`config.mk`:
```
export PLATFORM = asap7
export DESIGN_NAME = rf_wb_arbiter
export DESIGN_NICKNAME = d
export VERILOG_FILES = /design/src/rtl/rf_wb_arbiter.sv
export SDC_FILE = /design/constraint.sdc
export NUM_CORES = 1
export LEC_CHECK = 0
export BUFFER_PORTS_ARGS = -buffer_cell BUFx3_ASAP7_75t_R
export CAP_MARGIN = 25
export CORE_ASPECT_RATIO = 0.8
export CORE_MARGIN = 1
export CORE_UTILIZATION = 55
export CORNER = BC
export DETAILED_ROUTE_END_ITERATION = 10
export HOLD_SLACK_MARGIN = 8.0
export PLACE_DENSITY = 0.89
export SYNTH_ARGS = -nofsm -noshare
export SYNTH_HDL_FRONTEND = slang
export SYNTH_SLANG_ARGS = --single-unit
```
`constraint.sdc`:
```
# times in ps, capacitances in fF
create_clock -name clk -period 400 [get_ports clk]
set_input_delay 20 -clock clk [delete_from_list [all_inputs] [get_ports clk]]
set_output_delay 20 -clock clk [all_outputs]
set_load 2 [all_outputs]
```
`src/rtl/rf_wb_arbiter.sv`:
```
// rf_wb_arbiter
// Shares the register file's single write port between two writeback sources.
// It also keeps a per-register pending-write scoreboard that drives the
// decode stall logic.
//   Port 0 : single-cycle ALU results. Normally has priority.
//   Port 1 : long-latency results (load, mul/div). After STARVE_LIMIT
//            consecutive losses it is boosted and wins the next arbitration.
//
// Ports
//   clk, rst                     clock, synchronous active-high reset
//   req0_valid/ready/addr/data   ALU writeback request (ready combinational)
//   req1_valid/ready/addr/data   long-latency writeback request (ready comb.)
//   issue_valid, issue_addr      long-latency op issued; marks addr pending
//   chk_addr1, chk_addr2         decode source operands to check
//   hazard                       a checked source is pending (combinational)
//   wr_en, wr_addr, wr_data      register file write port (registered)
//   busy_vec                     scoreboard, bit i = write to ri pending
//   issue_err                    one-cycle pulse: issue to an already-busy reg
module rf_wb_arbiter #(
  parameter int NREG         = 32,
  parameter int AW           = 5,
  parameter int DW           = 32,
  parameter int STARVE_LIMIT = 4
) (
  input  logic            clk,
  input  logic            rst,
  input  logic            req0_valid,
  output logic            req0_ready,
  input  logic [AW-1:0]   req0_addr,
  input  logic [DW-1:0]   req0_data,
  input  logic            req1_valid,
  output logic            req1_ready,
  input  logic [AW-1:0]   req1_addr,
  input  logic [DW-1:0]   req1_data,
  input  logic            issue_valid,
  input  logic [AW-1:0]   issue_addr,
  input  logic [AW-1:0]   chk_addr1,
  input  logic [AW-1:0]   chk_addr2,
  output logic            hazard,
  output logic            wr_en,
  output logic [AW-1:0]   wr_addr,
  output logic [DW-1:0]   wr_data,
  output logic [NREG-1:0] busy_vec,
  output logic            issue_err
);

  typedef enum logic [0:0] {
    NORMAL = 1'b0,
    BOOST  = 1'b1
  } mode_t;

  localparam logic [3:0]      LP_LIMIT  = 4'(STARVE_LIMIT);
  localparam logic [AW-1:0]   LP_ZERO_A = {AW{1'b0}};
  localparam logic [NREG-1:0] LP_ONE_V  = {{(NREG-1){1'b0}}, 1'b1};

  // One-hot decode of a register address into a scoreboard mask.
  function automatic logic [NREG-1:0] f_dec(input logic [AW-1:0] a);
    f_dec = LP_ONE_V << a;
  endfunction

  mode_t           r_mode;
  mode_t           w_mode_nxt;
  logic [3:0]      r_starve;
  logic [3:0]      w_starve_nxt;

  logic            r_wr_en;
  logic [AW-1:0]   r_wr_addr;
  logic [DW-1:0]   r_wr_data;
  logic [NREG-1:0] r_busy;
  logic            r_issue_err;

  logic            w_acc0;
  logic            w_acc1;
  logic [AW-1:0]   w_sel_addr;
  logic [DW-1:0]   w_sel_data;
  logic            w_do_write;
  logic [NREG-1:0] w_set;
  logic [NREG-1:0] w_clr;
  logic [NREG-1:0] w_busy_nxt;
  logic            w_err_nxt;

  // Arbitration mode register and starvation counter.
  always_ff @(posedge clk) begin
    if (rst) begin
      r_mode   <= NORMAL;
      r_starve <= 4'd0;
    end else begin
      r_mode   <= w_mode_nxt;
      r_starve <= w_starve_nxt;
    end
  end

  // Grant decode plus next mode and next starvation count.
  always_comb begin
    req0_ready   = 1'b0;
    req1_ready   = 1'b0;
    w_mode_nxt   = r_mode;
    w_starve_nxt = r_starve;

    case (r_mode)
      NORMAL: begin
        req0_ready = req0_valid;
        req1_ready = req1_valid & ~req0_valid;
      end
      BOOST: begin
        req0_ready = 1'b0;
        req1_ready = req1_valid;
      end
      default: begin
        req0_ready = 1'b0;
        req1_ready = 1'b0;
      end
    endcase

    if (req1_valid && req1_ready) begin
      w_starve_nxt = 4'd0;
      w_mode_nxt   = NORMAL;
    end else if (!req1_valid) begin
      // The protocol keeps valid high until acceptance, so this path is only
      // reached outside BOOST. Falling back to NORMAL means port 0 can never
      // be locked out if a requester misbehaves.
      w_starve_nxt = 4'd0;
      w_mode_nxt   = NORMAL;
    end else begin
      // A port 1 loss can only happen in NORMAL, because BOOST always grants it.
      w_starve_nxt = r_starve + 4'd1;
      if (w_starve_nxt == LP_LIMIT) begin
        w_mode_nxt = BOOST;
      end else begin
        w_mode_nxt = r_mode;
      end
    end
  end

  // Select the accepted transfer. The two grants never overlap.
  always_comb begin
    w_acc0 = req0_valid & req0_ready;
    w_acc1 = req1_valid & req1_ready;
    if (w_acc1) begin
      w_sel_addr = req1_addr;
      w_sel_data = req1_data;
    end else begin
      w_sel_addr = req0_addr;
      w_sel_data = req0_data;
    end
    // r0 is hardwired zero. The transfer is accepted, but nothing is written.
    w_do_write = (w_acc0 | w_acc1) & (w_sel_addr != LP_ZERO_A);
  end

  // Register file write port. Address and data hold while idle.
  always_ff @(posedge clk) begin
    if (rst) begin
      r_wr_en   <= 1'b0;
      r_wr_addr <= LP_ZERO_A;
      r_wr_data <= {DW{1'b0}};
    end else begin
      r_wr_en <= w_do_write;
      if (w_do_write) begin
        r_wr_addr <= w_sel_addr;
        r_wr_data <= w_sel_data;
      end
    end
  end

  // Scoreboard next state. A set on the same edge as a clear wins.
  always_comb begin
    w_set = {NREG{1'b0}};
    w_clr = {NREG{1'b0}};
    if (issue_valid && (issue_addr != LP_ZERO_A)) begin
      w_set = f_dec(issue_addr);
    end else begin
      w_set = {NREG{1'b0}};
    end
    if (w_acc1) begin
      w_clr = f_dec(req1_addr);
    end else begin
      w_clr = {NREG{1'b0}};
    end
    w_busy_nxt = ((r_busy & ~w_clr) | w_set) & ~LP_ONE_V;
    // Reissuing to a register that stays busy is flagged. A register that
    // is cleared on the same edge was legitimately freed first.
    w_err_nxt  = issue_valid & (issue_addr != LP_ZERO_A) & r_busy[issue_addr]
               & ~(w_acc1 & (req1_addr == issue_addr));
  end

  // Scoreboard and issue error registers.
  always_ff @(posedge clk) begin
    if (rst) begin
      r_busy      <= {NREG{1'b0}};
      r_issue_err <= 1'b0;
    end else begin
      r_busy      <= w_busy_nxt;
      r_issue_err <= w_err_nxt;
    end
  end

  // Hazard comes from registered state only. busy[0] is always 0, so reads
  // of r0 never stall.
  assign hazard    = r_busy[chk_addr1] | r_busy[chk_addr2];
  assign wr_en     = r_wr_en;
  assign wr_addr   = r_wr_addr;
  assign wr_data   = r_wr_data;
  assign busy_vec  = r_busy;
  assign issue_err = r_issue_err;

endmodule

```
# Word level (Yosys, flattened, before mapping)

Index checks and enable logic that the tools add are counted.

Logic and storage cells: 50
Bits of input ports: 94
Register bits: 76

Multiplexer cells: 12
Add/sub/neg operators: 1
Bitwise logic cells: 17
Reductions and logical operators: 5
Order comparisons: 3
Equality and inequality tests: 2
Shift-type cells: 2

Operators with widths:

| cell                   | number |
|---|---|
| $mux W32               | 3 |
| $shl A1 B5 Y32 const A | 2 |
| $and A32 B32 Y32       | 1 |
| $not A32 Y32           | 1 |
| $or A32 B32 Y32        | 1 |
| $lt A5 B6 Y1 const B   | 3 |
| $bmux W1 S5            | 3 |
| $reduce_bool A5 Y1     | 2 |
| $and A1 B1 Y1          | 8 |
| $eq A5 B5 Y1           | 1 |
| $mux W5                | 1 |
| $add A4 B1 Y4 const B  | 1 |
| $eq A4 B3 Y1 const B   | 1 |
| $not A1 Y1             | 4 |
| $pmux W1 S2            | 2 |
| $mux W1                | 3 |
| $reduce_or A3 Y1       | 1 |
| $logic_and A1 B1 Y1    | 2 |
| $or A1 B1 Y1           | 2 |

# Depth between registers and ports, before layout

Gate-level depths: netlist of run 1.

Depth after elaboration: 8
Gate-level depth with buffers: 10
Gate-level depth less buffers: 7

# Worst setup path before layout of run 1

Ideal clock, no wire load.

Path kind: register to register
Start: register r_mode
End: register r_wr_data[0], in the netlist wr_data[0]
Library setup time: 15.2 ps
Arrival: 207.3 ps
Cell stages (with the launch flop): 11
Period minus slack after synthesis: 222.5 ps
Path buffers: 3
Data required time: 384.8 ps
Path slack: 177.5 ps
Path through: DFFHQNx1 NAND2x2 INVx3 BUFx12f OR3x1 AND4x1 AO32x1 BUFx6f BUFx3 NAND2x1 OA211x2

Elaborated cells between the ends (all ways): 10
Those cells by class: 4 x mux; 5 x bitwise; 1 x reduce/logical

RTL lines:

| what                   | RTL line | source |
|---|---|---|
| start, declared        | 61       | `mode_t r_mode;` |
| start signal, assigned | 88       | `r_mode <= w_mode_nxt;` |
| $not A1 Y1             | 100      | `case (r_mode)` |
| $pmux W1 S2 *          | 100      |  |
| via req0_ready         | 28       | `output logic req0_ready,` |
| $and A1 B1 Y1 *        | 137      | `w_acc0 = req0_valid & req0_ready;` |
| $or A1 B1 Y1 *         | 147      | `w_do_write = (w_acc0 \| w_acc1) & (w_sel_addr != LP_ZERO_A);` |
| $and A1 B1 Y1 *        | 147      |  |
| end signal, assigned   | 155      | `r_wr_data <= {DW{1'b0}};` |
| end signal, assigned   | 160      | `r_wr_data <= w_sel_data;` |
| end, declared          | 68       | `logic [DW-1:0] r_wr_data;` |

The timed path passes the listed nets; every way through them passes the cells marked *.
A chain may end at the register's enable or synchronous reset.

# Worst setup path in the final report of run 1

Start: register r_mode
End: register r_wr_data[12], in the netlist wr_data[12]

Cells in the longest elaborated chain, start to end: 6
Elaborated cells between the ends (all ways): 10
Those cells by class: 4 x mux; 5 x bitwise; 1 x reduce/logical

Ends and longest elaborated chain:

| what               | RTL line | source |
|---|---|---|
| $not A1 Y1         | 100      |  |
| $pmux W1 S2        | 100      |  |
| $and A1 B1 Y1      | 138      | `w_acc1 = req1_valid & req1_ready;` |
| $mux W5            | 139      | `if (w_acc1) begin` |
| $reduce_bool A5 Y1 | 147      |  |
| $and A1 B1 Y1      | 147      |  |

Parallel ways exist; a longest one is shown, timed or not.

==> results.cfg, run 1 <==
[sta]
tightest_slew_ps = 157
finalMaxSlewViolations = 0
finClkSkew_ps = 2.86
setup_tns_ps = 0
fin_ws_ps = 115
period_needed_ps = 285
finalHoldViolCount = 0
fmax_mhz = 3510
relSlewSlack = 0.510
period_share = 0.712
rsz0062_at_grt = no
setup_viol = 0

[grt]
grt_pass1_vias = 6415
grt_remaining_overflow = 0
grt_pass1_wl_um = 3070
grt_start_max_net_pins = 42
track_usage = 0.127

[floorplan]
num_rows = 37
fp.coreArea_um2 = 128
die_h_um = 12.3
start_util = 0.572
die_area_um2 = 184
pin_count = 168
die_w_um = 14.9

[setup_path]
start_kind = register
critical_path_class = reg -> reg
worstPathMaxFanout = 29
arrival_ps = 324
crit_path_end_kind = register
crit_required_ps = 440
reg2reg_slack_ps = 115

[synthesis]
synthAdderAreaFrac = 0
synth_area_leaders = DFFHQNx1 (30%), NAND2x1 (11%), OA211x2 (10%)
synth_ff_type = DFFHQNx1
ys_top_cells_by_count = NAND2x1 (95), INVx1 (94), AO21x1 (80)
yosysMostFrequentCell = NAND2x1
seq_area_frac_synth = 0.298
syn_inst = 652
synth_xor_area_frac = 0.00655
syn_area_um2 = 73.4
syn-mean-instance-area_um2 = 0.113
synth_comb_area_leader = compound AO/OA/AOI/OAI gates
yosys_warnings = 1
synth_cell_types = 32
yosysTopAreaCell = DFFHQNx1
synth_top_area_share = 0.298
async_reset_ff_frac = 0
synthSimpleGateAreaFrac = 0.266
synth-compound-area-share = 0.314
ys_ff_latch = 75
syn-num-nets = 746

[clock_network]
insertion_delay_ps = 48
post-cts-setup-buffer-count = 0
clock_sinks = 75
cts_buffers = 9
htree_levels = 3
root_buffer = BUFx4
clockBufferDepth = 2
cts_tree = done
clk_pin_slew_ps = 18

[pwr]
netSwitchingPower_mw = 0.219
p_int_mw = 0.540
leakagePower_nw = 60.0
p_comb_frac = 0.273
p_per_area_nw_per_um2 = 8260
p_sw_frac = 0.289
clkPwrFrac = 0.316
ir_drop_mv = 3.03
pwr-share-seq = 0.410

[outcome]
status = complete, no violations

[finish]
syn_to_final_growth_pct = 25.2
num-nets-final = 926
drive_gt1_frac = 0.402
antenna_cells = 0

[hold_path]
hold_class = in -> reg

[job]
drv_cap = 0

[detailed_routing]
wl_per_cell_um = 2.16
num_vias = 6874
routed_wl_um = 1960
drtIter0Drc = 260
m4_length_um = 251
avgViaCountPerCell = 7.55
firstDrtPassIters = 4
wl_m2_um = 630
drcViolationCount = 0
wl_m3_um = 965
antenna_left = 0

[placement]
port_buffers = 166
dp_hpwl_um = 1480
gp_congestion = 0.602
pre_cts_slack_ps = 92.9
area by class of cell:
type / instances / area, µm²
Clock buffer: 12 / 1.91
Sequential cell: 75 / 21.9
Inverter: 96 / 4.26
Tap cell: 74 / 2.16
Timing Repair Buffer: 215 / 18.3
Fill cell: 623 / 36.5
Clock inverter: 3 / 0.292
Tie cell: 1 / 0.0437
Multi-Input combinational cell: 434 / 43.1
sequential cells by signal (all words and copies together), names as in the netlist:
register,flops
issue_err,1
r_mode,1
wr_data,32
r_starve,4
busy_vec,31
wr_addr,5
wr_en,1
power by group through the flow:
stage	logic, mW	clock network (mW)	registers, mW
floorplan	0.138	0	0.320
global placement	0.192	0	0.322
detailed placement	0.195	0	0.322
CTS	0.205	0.240	0.312
global route	0.215	0.250	0.312
finish	0.207	0.240	0.311
repair_timing:
item / in CTS / in global routing
hold buffers: 43 / 2
resized for setup: 0 / 0
hold endpoints to repair: 42 / 2
path summary, 6_finish.rpt:
path / startpoint / end / cells past startpoint
max: r_mode / wr_data[12] / 8
min: req0_addr[0] / wr_addr[0] / 5
max reg2reg: r_mode / wr_data[12] / 8
min reg2reg: r_starve[3] / r_mode / 1
worst max-delay path, cell delays in order (launching register included):
cell and delay [ps]:
DFFHQNx1 45, NAND2x2 24, INVx3 20, OR3x1 30, AND4x1 19, AO32x2 55, BUFx6f 36, NAND2x1 10
OA211x2 20
cell families after synthesis:
logic type	count (synthesis)
compound gates	211
buf+inv	142
other cells	1
simple gates	220
xor+xnor	3
flops	75
per-layer routing:
| metal | global-route usage | share of wire | vias to the layer above |
|---|---|---|---|
| M1 | - | - | 2600 |
| M2 | 0.265 | 0.32 | 3507 |
| M3 | 0.268 | 0.49 | 636 |
| M4 | 0.0477 | 0.13 | 131 |
| M5 | 0.0365 | 0.058 | 0 |
| M6 | 0 | 0 | 0 |
| M7 | 0 | 0 | - |
through the flow:
| step | utilization | hold slack, ps | std cells | instance area (µm²) | power [mW] |
|---|---|---|---|---|---|
| floorplan | - | 31.1 | 652 | 73.4 | 0.458 |
| finish | 0.716 | 9.41 | 910 | 91.9 | 0.759 |
| detailed placement | 0.673 | 39.8 | 850 | 86.4 | 0.517 |
| global placement | 0.673 | 39.3 | 850 | 86.4 | 0.514 |
| CTS | 0.715 | 8.13 | 908 | 91.8 | 0.757 |
| global route | 0.716 | 8.38 | 910 | 91.9 | 0.776 |
placed cells by master, fill, tap and decap left out, drive strengths merged:
master / instances
AND2: 20
AND3: 54
AND4: 7
AO21: 80
AO22: 4
AO221: 10
AO222: 1
AO32: 1
AOI21: 32
AOI221: 2
BUF: 227
DFFHQN: 75
INV: 99
NAND2: 96
NOR2: 11
OA21: 6
OA211: 66
OA22: 1
OA221: 2
OA33: 1
OAI21: 5
OR2: 2
OR3: 21
OR4: 8
OR5: 1
TIELO: 1
XOR2: 3
(Power assumes the default switching activity.)
==> run 2: changes to the inputs <==
Settings changed: ABC_AREA from default to 1, PLACE_DENSITY 0.89 to 0.88.
Clock period 400 ps to 300 ps, I/O delays scaled along.
==> run 2 against run 1 <==
Compared with the run above:
- flip-flop and latch count is the same
- register-to-register slack lost 71 ps
- synthesized cell count grew 11%
- design area grew 18%
- wire length grew 17%
- largest power group unchanged
==> results.cfg, run 2 <==
[detailed_routing]
wl_per_cell_um = 2.19
avgViaCountPerCell = 7.42
firstDrtPassIters = 4
drcViolationCount = 0
num_vias = 7751
routed_wl_um = 2290
m4_length_um = 333
antenna_left = 0
drtIter0Drc = 171
wl_m3_um = 1100
wl_m2_um = 747

[sta]
setup_viol = 0
finalMaxSlewViolations = 0
finClkSkew_ps = 2.72
hold_slack_ps = 8.94
period_needed_ps = 256
rsz0062_at_grt = no
relSlewSlack = 0.557
finalHoldViolCount = 0
setup_tns_ps = 0
fmax_mhz = 3910
period_share = 0.854
tightest_slew_ps = 142

[setup_path]
critPathMostFrequentCell = NAND2x1
cp_slowest_stage_delay_ps = 45
worstPathMaxFanout = 40
startpoint = r_mode
critical_path_class = reg -> reg
cp_cell_sequence = NAND2x2, NAND2x2, NAND2x1, NAND2x1, INVx1, NAND2x1, OAI21x1, BUFx24, OAI21x1, NOR2x2
crit_required_ps = 341
start_kind = register
arrival_ps = 297
r2r_start = r_mode
critical_path.slowest_cell = DFFHQNx1
crit_path_end_kind = register

[finish]
design_area_um2 = 109
most-common-layout-cells = BUFx3 (170), BUFx2 (112), INVx1 (104), DFFHQNx1 (75)
largest_reg_flops = 32
antenna_cells = 0
syn_to_final_growth_pct = 27.3
num-nets-final = 1053
drive_gt1_frac = 0.414
layout_commonest_cell = BUFx3

[grt]
grt_start_max_net_pins = 41
grt_remaining_overflow = 0
grt_pass1_vias = 7082
grt_pass1_wl_um = 3580
track_usage = 0.132

[synthesis]
synth-compound-area-share = 0.299
synthAdderAreaFrac = 0
ys_ff_latch = 75
synth_area_leaders = DFFHQNx1 (26%), OAI21x1 (10%), AO21x1 (7.6%)
syn_area_um2 = 85.4
syn-num-nets = 817
syn_inst = 723
yosys_warnings = 1
synth_cell_types = 29
synthSimpleGateAreaFrac = 0.312
syn-mean-instance-area_um2 = 0.118
seq_area_frac_synth = 0.256
synth_xor_area_frac = 0.00939
async_reset_ff_frac = 0
ys_top_cells_by_count = INVx1 (105), DFFHQNx1 (75), AO21x1 (74), OAI21x1 (74), BUFx2 (50)
synth_comb_area_leader = simple AND/OR/NAND/NOR gates
synth_top_area_share = 0.256
yosysMostFrequentCell = INVx1
yosysTopAreaCell = DFFHQNx1
synth_ff_type = DFFHQNx1

[clock_network]
root_buffer = BUFx4
clk_pin_slew_ps = 22
insertion_delay_ps = 49
clock_sinks = 75
clockBufferDepth = 2
cts_resized = 0
htree_levels = 3
cts_tree = done
cts_buffers = 9

[floorplan]
die_area_um2 = 209
num_rows = 40
start_util = 0.570
pin_count = 168
die_h_um = 13.1
fp.coreArea_um2 = 150
die_w_um = 15.9

[placement]
place_area_um2 = 97.5
dp_hpwl_um = 1540
port_buffers = 166
gp_congestion = 0.603

[job]
drv_cap = 0

[hold_path]
hp-start = req0_addr[2]
hold_class = in -> reg

[pwr]
leakagePower_nw = 67.5
p_per_area_nw_per_um2 = 10200
ir_drop_mv = 4.58

[outcome]
status = complete, no violations
==> run 2: critical path, delay by kind of cell, from the launching register on <==
kind                   cells  cell delay (ps)
DFF                        1               45
AOI/OAI and AO/OA          2               54
and+or+nand+nor            6               86
buffers and inverters      2               45
==> run 2: what timing repair did <==
action                                  in CTS  in global routing
setup buffers                                0                  0
hold buffers                               111                  1
hold endpoints to repair                    68                  1
endpoints found under the setup margin       0                  0
==> run 2: routing by layer <==
metal | GRT usage | part of all wire | vias to the layer above
M4 | 0.0470 | 0.15 | 137
M5 | 0.0419 | 0.049 | 0
M3 | 0.260 | 0.48 | 771
M2 | 0.298 | 0.33 | 3946
M7 | 0 | 0 | -
M6 | 0 | 0 | 0
M1 | - | - | 2897
==> run 2: final cells by class <==
class	instances	area, µm²
timing repair buffer	285	23.8
inverter	106	4.67
tap	80	2.33
clock buffer	11	1.79
clock inverter	5	1.17
fill	666	41.2
tie	1	0.0437
multi-input combinational	481	53.0
sequential	75	21.9
==> run 2: per-stage QoR <==
step           worst slack, ps   util  power [mW]  std cells
2_1_floorplan             99.8      -       0.667        723
3_3_place_gp              57.4  0.651       0.737        916
3_5_place_dp              51.5  0.651       0.740        916
4_1_cts                   56.2  0.724        1.10       1043
5_1_grt                   38.7  0.725        1.14       1044
6_report                  43.9  0.725        1.11       1044
==> run 2: power by group <==
group,switching [mW],internal [mW],leakage [nW]
combinational,0.184,0.173,53.3
clock,0.168,0.175,2.03
sequential,0.0154,0.397,12.2
total,0.368,0.745,67.5
==> run 2: kinds of logic (layout without fill, tap and decap cells) <==
| logic type | after synthesis | after routing |
|---|---|---|
| buffers and inverters | 166 | 407 |
| and+or+nand+nor | 243 | 243 |
| other | 1 | 1 |
| DFF | 75 | 75 |
| AOI/OAI and AO/OA | 233 | 233 |
| xor gates and xnor gates | 5 | 5 |
==> run 2: path summary, 6_finish.rpt <==
| check | endpoint | slack, ps | depth (start not counted) |
|---|---|---|---|
| worst max-delay path | wr_data[12] | 44 | 10 |
| worst min-delay path | wr_addr[2] | 9 | 6 |
| worst max register to register | wr_data[12] | 44 | 10 |
| worst min register to register | r_starve[3] | 41 | 1 |
==> run 3: changes to the inputs <==
Settings changed: PLACE_DENSITY 0.88 to 0.94.
Clock period 300 ps to 270 ps, I/O delays scaled along.
==> run 3 against run 2 <==
Compared with the run above:
- non-clock buffer count up 13
- sequential power up 11%
- cell count up 1.2%
- flip-flop and latch count unchanged
- hold slack better by 1.1 ps
- design area up 0.95%
- global-route usage up 1.7 points
- critical endpoint is now wr_data[6]
- clock-buffer cell count up 1
- via count up 3.6%
- sequential share of layout area down 0.19 points
==> results.cfg, run 3 (same netlist as run 2, synthesis figures left out) <==
[detailed_routing]
avgViaCountPerCell = 7.60
wl_m2_um = 704
drcViolationCount = 0
drtIter0Drc = 232
routed_wl_um = 2570
firstDrtPassIters = 4
num_vias = 8032
wl_m3_um = 1270
antenna_left = 0
m4_length_um = 415
wl_per_cell_um = 2.43

[placement]
place_area_um2 = 97.6
dp_cells = 918
port_buffers = 166
dp_hpwl_um = 1530
gp_congestion = 0.612

[sta]
period_share = 0.965
period_needed_ps = 261
relSlewSlack = 0.569
hold_slack_ps = 10.1
setup_viol = 0
tightest_slew_ps = 138
finalMaxSlewViolations = 0
setup_tns_ps = 0
finalHoldViolCount = 0
fmax_mhz = 3840
finClkSkew_ps = 2.95
rsz0062_at_grt = no

[setup_path]
start_kind = register
crit_required_ps = 314
crit_buf_inv = 4
crit_path_end_kind = register
reg2reg_slack_ps = 9
critPathMostFrequentCell = NAND2x1
arrival_ps = 304
critical_path.slowest_cell = DFFHQNx1
worstPathMaxFanout = 74
cp_cell_sequence = NAND2x2, NAND2x2, NAND2x1, NAND2x1, INVx1, NAND2x1, OAI21x1, BUFx24, OAI21x1, BUFx2, NOR2x1, BUFx2
cp_slowest_stage_delay_ps = 46
critical-path-top-delay-family = simple AND/OR/NAND/NOR gates
critical_path_class = reg -> reg

[grt]
grt_remaining_overflow = 0
track_usage = 0.149
grt_start_max_net_pins = 75
grt_pass1_wl_um = 3960
grt_pass1_vias = 7592

[pwr]
p_per_area_nw_per_um2 = 11600
leakagePower_nw = 68.3
ir_drop_mv = 5.82

[clock_network]
clockBufferDepth = 2
post-cts-setup-buffer-count = 0
root_buffer = BUFx4
htree_levels = 3
cts_buffers = 9
clk_pin_slew_ps = 22
insertion_delay_ps = 50
clock_sinks = 75
cts_tree = done

[finish]
syn_to_final_growth_pct = 28.5
final_cells = 1057
largest_reg_flops = 32
fill_cells = 587
drive_gt1_frac = 0.422
final_util = 0.732
antenna_cells = 0
design_area_um2 = 110
num-nets-final = 1066
most-common-layout-cells = BUFx3 (174), BUFx2 (123), INVx1 (104), DFFHQNx1 (75)
layout_commonest_cell = BUFx3

[job]
drv_cap = 0

[floorplan]
die_area_um2 = 209
pin_count = 168
fp.coreArea_um2 = 150
start_util = 0.570
num_rows = 40
die_h_um = 13.1
die_w_um = 15.9

[hold_path]
hold_class = in -> reg

[outcome]
status = complete, no violations
==> run 3: cell count changes in the layout (fill, tap and decap cells not counted) <==
cell	previous run	this run
BUFx3	170	174
INVx3	1	0
BUFx2	112	123
INVx6	0	1
BUFx6f	2	0
BUFx12	0	1
INVx5	1	0
==> run 3: what timing repair did <==
item,CTS,global route
hold buffers,123,0
resized for setup,0,0
endpoints found under the hold margin,65,0
==> run 3: worst min-delay path: cells and delay by family <==
family | cells | cell delay, ps
compound gates | 2 | 24
buf+inv | 2 | 19
simple gates | 2 | 17
==> run 3: final timing paths <==
path	start	to	cells past startpoint
hold / removal	req0_addr[2]	wr_addr[2]	6
setup / recovery	r_mode	wr_data[6]	12
setup reg to reg	r_mode	wr_data[6]	12
hold reg to reg	r_starve[3]	r_starve[3]	1
==> run 3: routing by layer <==
metal	share of wire	track usage
M7	0	0
M5	0.065	0.0560
M3	0.49	0.310
M4	0.16	0.0688
M2	0.27	0.292
M6	0.0035	0
==> run 3: area by class of cell <==
class | instances | area (µm²) | area share
Clock inverter | 4 | 1.11 | 0.0101
Inverter | 106 | 4.67 | 0.0425
Tap cell | 80 | 2.33 | 0.0213
Clock buffer | 12 | 2.03 | 0.0185
Tie cell | 1 | 0.0437 | 0.000399
Sequential cell | 75 | 21.9 | 0.199
Multi-Input combinational cell | 481 | 53.0 | 0.483
Timing Repair Buffer | 298 | 24.6 | 0.225
==> run 3: stage by stage <==
stage / total power [mW] / worst slack, ps
2_1_floorplan: 0.741 / 69.8
4_1_cts: 1.25 / 37.2
6_report: 1.27 / 9.40
5_1_grt: 1.29 / 20.1
3_5_place_dp: 0.821 / 48.9
3_3_place_gp: 0.817 / 48.5
==> run 3: power breakdown <==
group	switching, mW	internal, mW
Clock	0.190	0.218
Combinational	0.210	0.195
Sequential	0.0182	0.441
Total	0.418	0.854
